--- config.mk ---
export PLATFORM = ihp-sg13g2
export DESIGN_NAME = prime_trial_seq
export DESIGN_NICKNAME = d
export VERILOG_FILES = /design/src/rtl/prime_trial_seq.sv
export SDC_FILE = /design/constraint.sdc
export NUM_CORES = 1
export LEC_CHECK = 0
export BUFFER_PORTS_ARGS = -buffer_cell sg13g2_buf_2
export CAP_MARGIN = 15
export CORE_ASPECT_RATIO = 1.2
export CORE_UTILIZATION = 40
export CTS_BUF_LIST = sg13g2_buf_16
export DETAILED_ROUTE_END_ITERATION = 8
export SKIP_LAST_GASP = 1
export SYNTH_ARGS = -nofsm -noshare
export SYNTH_HDL_FRONTEND = slang
export SYNTH_SLANG_ARGS = --single-unit
--- constraint.sdc ---
create_clock -name clk -period 1.7 [get_ports clk]
set_input_delay 0.085 -clock clk [delete_from_list [all_inputs] [get_ports clk]]
set_output_delay 0.085 -clock clk [all_outputs]
set_load 0.03 [all_outputs]
--- src/rtl/prime_trial_seq.sv ---
// Trial-division primality sequencer: issues n mod x requests for x = 2, 3, ...
// while x*x <= n and reports primality plus the smallest nontrivial factor.
module prime_trial_seq (
    input  logic        clk,
    input  logic        rst,
    input  logic        start,
    input  logic [15:0] n,
    output logic        busy,
    output logic        done,
    output logic        is_prime,
    output logic [15:0] factor,
    output logic        div_req,
    output logic [15:0] div_n,
    output logic [15:0] div_x,
    input  logic        div_ack,
    input  logic [15:0] div_rem
);

    typedef enum logic [1:0] {
        IDLE,
        CHECK,
        REQ,
        DONE
    } state_t;

    state_t      state_q, state_d;
    logic [15:0] nreg_q, nreg_d;
    logic [15:0] x_q, x_d;
    logic [16:0] sq_q, sq_d;
    logic        busy_q, busy_d;
    logic        done_q, done_d;
    logic        is_prime_q, is_prime_d;
    logic [15:0] factor_q, factor_d;
    logic        div_req_q, div_req_d;
    logic [15:0] div_n_q, div_n_d;
    logic [15:0] div_x_q, div_x_d;

    always_comb begin
        state_d    = state_q;
        nreg_d     = nreg_q;
        x_d        = x_q;
        sq_d       = sq_q;
        done_d     = 1'b0;
        is_prime_d = is_prime_q;
        factor_d   = factor_q;
        div_req_d  = div_req_q;
        div_n_d    = div_n_q;
        div_x_d    = div_x_q;

        unique case (state_q)
            IDLE: begin
                if (start) begin
                    nreg_d  = n;
                    div_n_d = n;
                    if (n < 16'd2) begin
                        is_prime_d = 1'b0;
                        factor_d   = 16'd0;
                        done_d     = 1'b1;
                        state_d    = DONE;
                    end else if (n < 16'd4) begin
                        is_prime_d = 1'b1;
                        factor_d   = 16'd0;
                        done_d     = 1'b1;
                        state_d    = DONE;
                    end else begin
                        x_d     = 16'd2;
                        sq_d    = 17'd4;
                        state_d = CHECK;
                    end
                end
            end
            CHECK: begin
                if (sq_q > {1'b0, nreg_q}) begin
                    is_prime_d = 1'b1;
                    factor_d   = 16'd0;
                    state_d    = DONE;
                end else begin
                    div_req_d = 1'b1;
                    div_x_d   = x_q;
                    state_d   = REQ;
                end
            end
            REQ: begin
                if (div_ack) begin
                    div_req_d = 1'b0;
                    if (div_rem == 16'd0) begin
                        is_prime_d = 1'b0;
                        factor_d   = x_q;
                        state_d    = DONE;
                    end else begin
                        // (x+1)^2 = x^2 + 2x + 1
                        sq_d    = sq_q + {x_q, 1'b1};
                        x_d     = x_q + 16'd1;
                        state_d = CHECK;
                    end
                end
            end
            DONE: begin
                // Looped results land one cycle ahead of the done pulse.
                if (done_q) begin
                    state_d = IDLE;
                end else begin
                    done_d = 1'b1;
                end
            end
        endcase

        busy_d = (state_d != IDLE);
    end

    always_ff @(posedge clk or posedge rst) begin
        if (rst) begin
            state_q    <= IDLE;
            nreg_q     <= 16'd0;
            x_q        <= 16'd0;
            sq_q       <= 17'd0;
            busy_q     <= 1'b0;
            done_q     <= 1'b0;
            is_prime_q <= 1'b0;
            factor_q   <= 16'd0;
            div_req_q  <= 1'b0;
            div_n_q    <= 16'd0;
            div_x_q    <= 16'd0;
        end else begin
            state_q    <= state_d;
            nreg_q     <= nreg_d;
            x_q        <= x_d;
            sq_q       <= sq_d;
            busy_q     <= busy_d;
            done_q     <= done_d;
            is_prime_q <= is_prime_d;
            factor_q   <= factor_d;
            div_req_q  <= div_req_d;
            div_n_q    <= div_n_d;
            div_x_q    <= div_x_d;
        end
    end

    assign busy     = busy_q;
    assign done     = done_q;
    assign is_prime = is_prime_q;
    assign factor   = factor_q;
    assign div_req  = div_req_q;
    assign div_n    = div_n_q;
    assign div_x    = div_x_q;

endmodule

==> results of run 1 <==
[cell usage in the layout, fill, tap and decap left out, drive strengths merged, types with 12 or more instances in the layout]
| cell | count |
|---|---|
| nand2b | 12 |
| a21oi | 25 |
| xor2 | 14 |
| a21o | 12 |
| a22oi | 14 |
| dfrbpq | 87 |
| o21ai | 75 |
| nor2 | 42 |
| nand2 | 46 |
| mux2 | 48 |
| and2 | 21 |
| inv | 42 |
| nor3 | 14 |
| nand4 | 13 |
| buf | 268 |
[through the flow]
stage | utilization | setup slack [ns] | std cells
global route | 0.511 | -0.329 | 803
detailed placement | 0.457 | -0.215 | 749
finish | 0.511 | -0.163 | 803
CTS | 0.501 | -0.159 | 793
global placement | 0.457 | -0.171 | 749
floorplan | - | -0.0561 | 576
[metal layers]
layer	part of all wire	track usage	vias up	routed length, um
Metal4	0.046	0.00111	0	973
Metal2	0.56	0.212	2225	11800
Metal3	0.40	0.113	153	8460
Metal5	0	0	-	0
Metal1	-	-	2500	-
[layout make-up]
cell class	instances	share of cell area
multi-input combinational	406	0.367
sequential	87	0.358
timing repair buffer	251	0.192
clock buffer	17	0.0643
inverter	28	0.0130
clock inverter	14	0.00636
[worst max-delay path by stage]
stage | endpoint | slack, ns | startpoint
2_1_floorplan | x_q[15] | -0.06 | x_q[0]
3_3_place_gp | factor[8] | -0.17 | sq_q[13]
3_5_place_dp | factor[7] | -0.21 | sq_q[13]
4_1_cts | factor[9] | -0.16 | div_n[13]
5_1_grt | factor[9] | -0.33 | div_n[13]
6_report | factor[7] | -0.16 | sq_q[13]
[worst max-delay path, stage by stage, from the launching register on]
cell and delay [ns]:
dfrbpq_2 0.19, nor2b_1 0.09, nor4_2 0.16, nand3b_1 0.18, nor4_2 0.16, buf_1 0.11
buf_1 0.06, a221oi_1 0.06, or2_1 0.15, or2_1 0.12, o21ai_1 0.05, o21ai_1 0.07
buf_4 0.12, buf_16 0.09, mux2_1 0.13
[cells by family (layout without fill, tap and decap cells)]
family                    count (synthesis)  count (layout)
AOI/OAI and AO/OA                       135             135
buffers and inverters                    83             310
DFF                                      87              87
muxes                                    48              48
xor gates and xnor gates                 25              25
and+or+nand+nor                         198             198
[flip-flops by register name, indices dropped and copies added, names as in the netlist, 2 cells and up]
signal	flops
sq_q	17
factor	16
div_x	16
state_q	2
x_q	16
div_n	16
[synthesized netlist by cell type (all sizes together)]
master,n
a21o,12
a21oi,25
a221oi,9
a22oi,14
and2,21
and3,6
and4,2
buf,55
dfrbpq,87
inv,28
mux2,48
nand2,46
nand2b,12
nand3,9
nand3b,5
nand4,13
nor2,42
nor2b,7
nor3,14
nor4,10
o21ai,75
or2,8
or3,3
xnor2,11
xor2,14
[where the power goes]
group          total [mW]  switching (mW)  internal [mW]
logic                2.85            1.47           1.38
registers            3.58           0.228           3.35
clock network        2.15           0.681           1.47
[repair_timing]
action | in CTS | in global routing
pin swaps | 9 | 13
setup endpoints to repair | 37 | 42
setup buffers | 14 | 12
gates resized for setup | 22 | 20
==> metrics.md, run 1 <==
| Metric | Value |
|---|---|
| Final Setup Violations | `39` |
| Tot GR Track Use | `0.0789` |
| Final nets | `827` |
| Peak VDD IR | `0.0149 V` |
| Critical Path RT | `1.79 ns` |
| DR WL/cell | `26.5 um` |
| Failing checks | `max-fanout violations, negative setup slack` |
| Worst skew pair latency | `0.22 ns` |
| Port buffer count | `87` |
| Initial Utilization | `0.411` |
| # diodes | `0` |
| Compound-cell area share of the yosys netlist | `0.140` |
| WL final | `21,300 um` |
| First-pass GRT wire length | `32,900 um` |
| Simple-gate share of the synthesized area | `0.186` |
| Fin crit share | `1.10` |
| Mapped Cells | `576` |
| CTS clk-pin slew, worst paths | `0.02 ns` |
| Worst clock skew | `0.00941 ns` |
| Die Wd | `177 um` |
| Synthesized Nets | `612` |
| Worst reg-to-reg setup slack | `-0.16 ns` |
| Xor-xnor portion of the synthesized cell area | `0.0376` |
| Multi-input gate area | `4400 um2` |
| Fill count | `1,334` |
| Die height | `205 um` |
| R2R Path Start | `sq_q[13]` |
| Sink Count | `87` |
| FP Rows | `44` |
| Post-synth top area share | `0.442` |
| Post-synthesis mux area share | `0.0903` |
| HP Class | `in2reg` |
| Slew headroom | `0.899` |
| Crit. End Element | `flip-flop` |
| Placer congestion estimate | `0.595` |
| Fin. Hold Viols | `0` |
| Min-delay src | `n[4]` |
| Post-synthesis cell type count | `38` |
| Io pins | `88` |
| Crit path DAT | `1.95 ns` |
| DRC violations left | `0` |
| Antenna violations before repair | `0` |
| Setup TNS | `-3.83 ns` |
| Largest fanout on the critical path | `6` |
| Crit Reg-Reg Endpoint | `factor[7]` |
| Num CTS Buffers | `17` |
| Area Overhead vs Synth | `24.3%` |
| Slew @ Worst Pin | `0.253 ns` |
| Max-cap violations | `0` |
| Vias in the first global route | `4,909` |
| First DRT Iteration DRCs | `371` |
| Slew Limit Fails | `0` |
| PD cells | `716 nW/um2` |
| Placed wire-length estimate | `16,500 um` |
| Remaining Overflow, GRT | `0` |
| Antenna Violating Nets Remaining | `0` |
| DIE AREA | `36,200 um2` |
| Dpl cell area | `10,700 um2` |
| Status | `complete, but fails checks` |
| Final worst setup slack | `-0.163 ns` |
| Setup Crit Path Kind | `reg2reg` |
| Sequential Area | `4290 um2` |
| CTS tree | `done` |
| Hold path depth | `3` |
| YS warnings | `1` |
| RSZ-0062 raised after global routing | `yes` |
| Seq/Total Area, Yosys | `0.442` |
| Static leakage | `800 nW` |
| First drt pass iteration count | `4` |
| Total core area | `23,500 um2` |
| H-Tree Depth | `4` |
| FF-to-FF path depth | `14` |
| CTS Buffer Depth | `2` |
| Pins over their fanout limit | `1` |
| Share of layout cells above drive strength 1 | `0.224` |
| Tmin final | `1.86 ns` |
| Fmax | `537 MHz` |
| Synth area leaders | `dfrbpq_1 (44%), mux2_1 (9.0%), o21ai_1 (7.1%), buf_8 (4.2%), nand2_1 (3.5%)` |
| Pwr Total | `8.58 mW` |
| Post-CTS Hold Buffers | `0` |
| Fin Hold WS | `0.0513 ns` |
| Mean Syn Cell Area | `16.7 um2` |
| Seq cells post-synth | `87` |
| Post-route cell area | `12,000 um2` |
| Cell Area, Synth | `9640 um2` |
| Crit start category | `flip-flop` |
| Vias per inst | `6.07` |
| Root Driver | `buf_16` |
| Cell taking the most area after synthesis | `dfrbpq_1` |
| Via count | `4,878` |
| Largest net degree at the start of global routing | `17` |
| N_taps | `0` |
| Hold Path End | `div_n[4]` |
| Largest family of logic cells by synthesized area | `simple AND/OR/NAND/NOR gates` |
No activity file was read; power rests on OpenSTA's default activity.
==> inputs of run 2 (changes only) <==
CORE_UTILIZATION = 52   (was 40)
PLACE_DENSITY = 0.78   (was unset)
==> run 2 against run 1 <==
Critical path type unchanged. Combinational power down 3%. The flow still finishes with violations (max-fanout violations, negative setup slack). Total power decreased by 1.2%. Count of clock-buffer cells in the layout unchanged.
==> metrics.md, run 2 (synthesis gave the netlist of run 1 again) <==
| Metric | Value |
|---|---|
| Antenna violations before repair | `0` |
| Metal3 Usage GRT | `0.128` |
| Initial Utilization | `0.528` |
| CTS tree | `done` |
| WL Metal3 | `7920 um` |
| Num CTS Buffers | `17` |
| FP Rows | `39` |
| Fin util | `0.648` |
| WL final | `21,500 um` |
| Fmax | `512 MHz` |
| Fin. Hold Viols | `0` |
| H-Tree Depth | `4` |
| DIE AREA | `29,300 um2` |
| Static leakage | `486 nW` |
| Largest fanout on the critical path | `7` |
| Die height | `184 um` |
| Commonest non-fill, non-tap cells in the layout | `buf_1 (122), buf_2 (109), o21ai_1 (75), dfrbpq_1 (74), mux2_1 (48)` |
| Placed wire-length estimate | `16,400 um` |
| Metal4 Usage GRT | `0.00502` |
| Pint | `6.11 mW` |
| Status | `complete, but fails checks` |
| Pwr Total | `8.48 mW` |
| DRC violations left | `0` |
| Worst skew pair latency | `0.22 ns` |
| Slew @ Worst Pin | `0.406 ns` |
| Setup TNS | `-6.03 ns` |
| Pre-CTS setup slack | `-0.233 ns` |
| Sink Count | `87` |
| Peak VDD IR | `0.0116 V` |
| Antenna Violating Nets Remaining | `0` |
| Total core area | `18,300 um2` |
| Vias in the first global route | `4,891` |
| Largest net degree at the start of global routing | `17` |
| Metal4 wire length | `1710 um` |
| Placer congestion estimate | `0.577` |
| Crit start category | `flip-flop` |
| Sequential power share | `0.424` |
| Top reg by flops | `sq_q` |
| Tmin final | `1.95 ns` |
| First-pass GRT wire length | `33,200 um` |
| Comb pwr share | `0.326` |
| Remaining Overflow, GRT | `0` |
| Post-route cell area | `11,800 um2` |
| Die Wd | `159 um` |
| Final worst setup slack | `-0.254 ns` |
| Share of layout cells above drive strength 1 | `0.225` |
| Slew headroom | `0.838` |
| PD cells | `716 nW/um2` |
| CTS Buffer Depth | `2` |
| Max-cap violations | `0` |
| Wire length on Metal2 | `11,800 um` |
| Crit. End Element | `flip-flop` |
| Slew Limit Fails | `0` |
| Port buffer count | `87` |
| Psw | `2.37 mW` |
| Root Driver | `buf_16` |
| Crit path DAT | `2.05 ns` |
| RSZ-0062 raised after global routing | `yes` |
| First drt pass iteration count | `5` |
| Tot GR Track Use | `0.0992` |
| Fin crit share | `1.15` |
| # diodes | `0` |
| Worst clock skew | `0.0134 ns` |
| DR WL/cell | `27.1 um` |
| Vias per inst | `6.38` |
| N_taps | `0` |
| Critical Path RT | `1.80 ns` |
| Dpl cell area | `10,700 um2` |
| Metal2 Usage GRT | `0.286` |
| Setup Crit Path Kind | `reg2reg` |
| Sw Share | `0.280` |
| GR peak layer | `Metal2` |
| Most common cell after layout, fill and taps aside | `buf_1` |
| Failing checks | `max-fanout violations, negative setup slack` |
| Via count | `5,044` |
| Clk pwr share | `0.250` |
| Pins over their fanout limit | `1` |
| Area Overhead vs Synth | `22.7%` |
| Final nets | `817` |
| HP Class | `in2reg` |
| First DRT Iteration DRCs | `380` |
| CTS clk-pin slew, worst paths | `0.03 ns` |
| Final Setup Violations | `41` |
| Io pins | `88` |
| Max reg flops | `17` |
## run 2: cell types whose count changed in the layout (fill, tap and decap cells not counted), moves of 2 or more
cell and change:
a21oi_1 -3, a21oi_2 +3, buf_1 -5, buf_16 -2, buf_4 -2, dfrbpq_1 +2
dfrbpq_2 -2, inv_1 -2
## run 2: power by group through the flow
stage,Clock [mW],Combinational [mW],Sequential [mW]
3_5_place_dp,0,2.60,3.59
2_1_floorplan,0,1.65,3.78
3_3_place_gp,0,2.51,3.58
5_1_grt,2.23,2.98,3.62
6_report,2.12,2.76,3.59
4_1_cts,2.16,2.68,3.57
## run 2: final cells by class
| class | count | area, um2 |
|---|---|---|
| fill | 903 | 6420 |
| clock inverter | 12 | 65.3 |
| sequential | 87 | 4290 |
| timing repair buffer | 241 | 2130 |
| multi-input combinational | 406 | 4430 |
| inverter | 28 | 156 |
| clock buffer | 17 | 771 |
## run 2: metrics by stage
stage | std cells | hold WS, ns
after floorplan | 576 | 0.181
after global placement | 743 | 0.261
after detailed placement | 743 | 0.264
after CTS | 784 | 0.0204
after global routing | 791 | 0.0411
final | 791 | 0.0449
## run 2: layer usage
metal   up-vias  part of all wire
Metal1     2479                 -
Metal2     2288              0.55
Metal3      272              0.37
Metal4        5             0.080
Metal5        -            0.0019
## run 2: repair_timing
item                                   CTS  global route
resized for setup                       16            21
setup endpoints to repair               41            46
pin swaps                               13            24
hold buffers                             0             0
setup buffers                           12            11
endpoints found under the hold margin    0             0
## run 2: worst max-delay path, stage by stage (launching register included)
cell,delay (ns)
dfrbpq_1,0.19
nor2b_1,0.10
nor4_2,0.17
nand3b_1,0.17
nor4_2,0.16
nand4_1,0.15
o21ai_1,0.07
or2_1,0.12
or2_1,0.10
o21ai_1,0.05
o21ai_1,0.16
buf_8,0.14
buf_2,0.09
mux2_1,0.16
## run 2: path summary, 6_finish.rpt
path | endpoint | from | depth (start not counted) | slack, ns
max | factor[10] | sq_q[13] | 13 | -0.25
min in group asynchronous | div_x[14] | rst | 3 | 0.26
max reg2reg | factor[10] | sq_q[13] | 13 | -0.25
min reg2reg | div_req | div_req | 2 | 0.30
min | div_n[4] | n[4] | 3 | 0.04
max in group asynchronous | div_n[7] | rst | 4 | 1.00
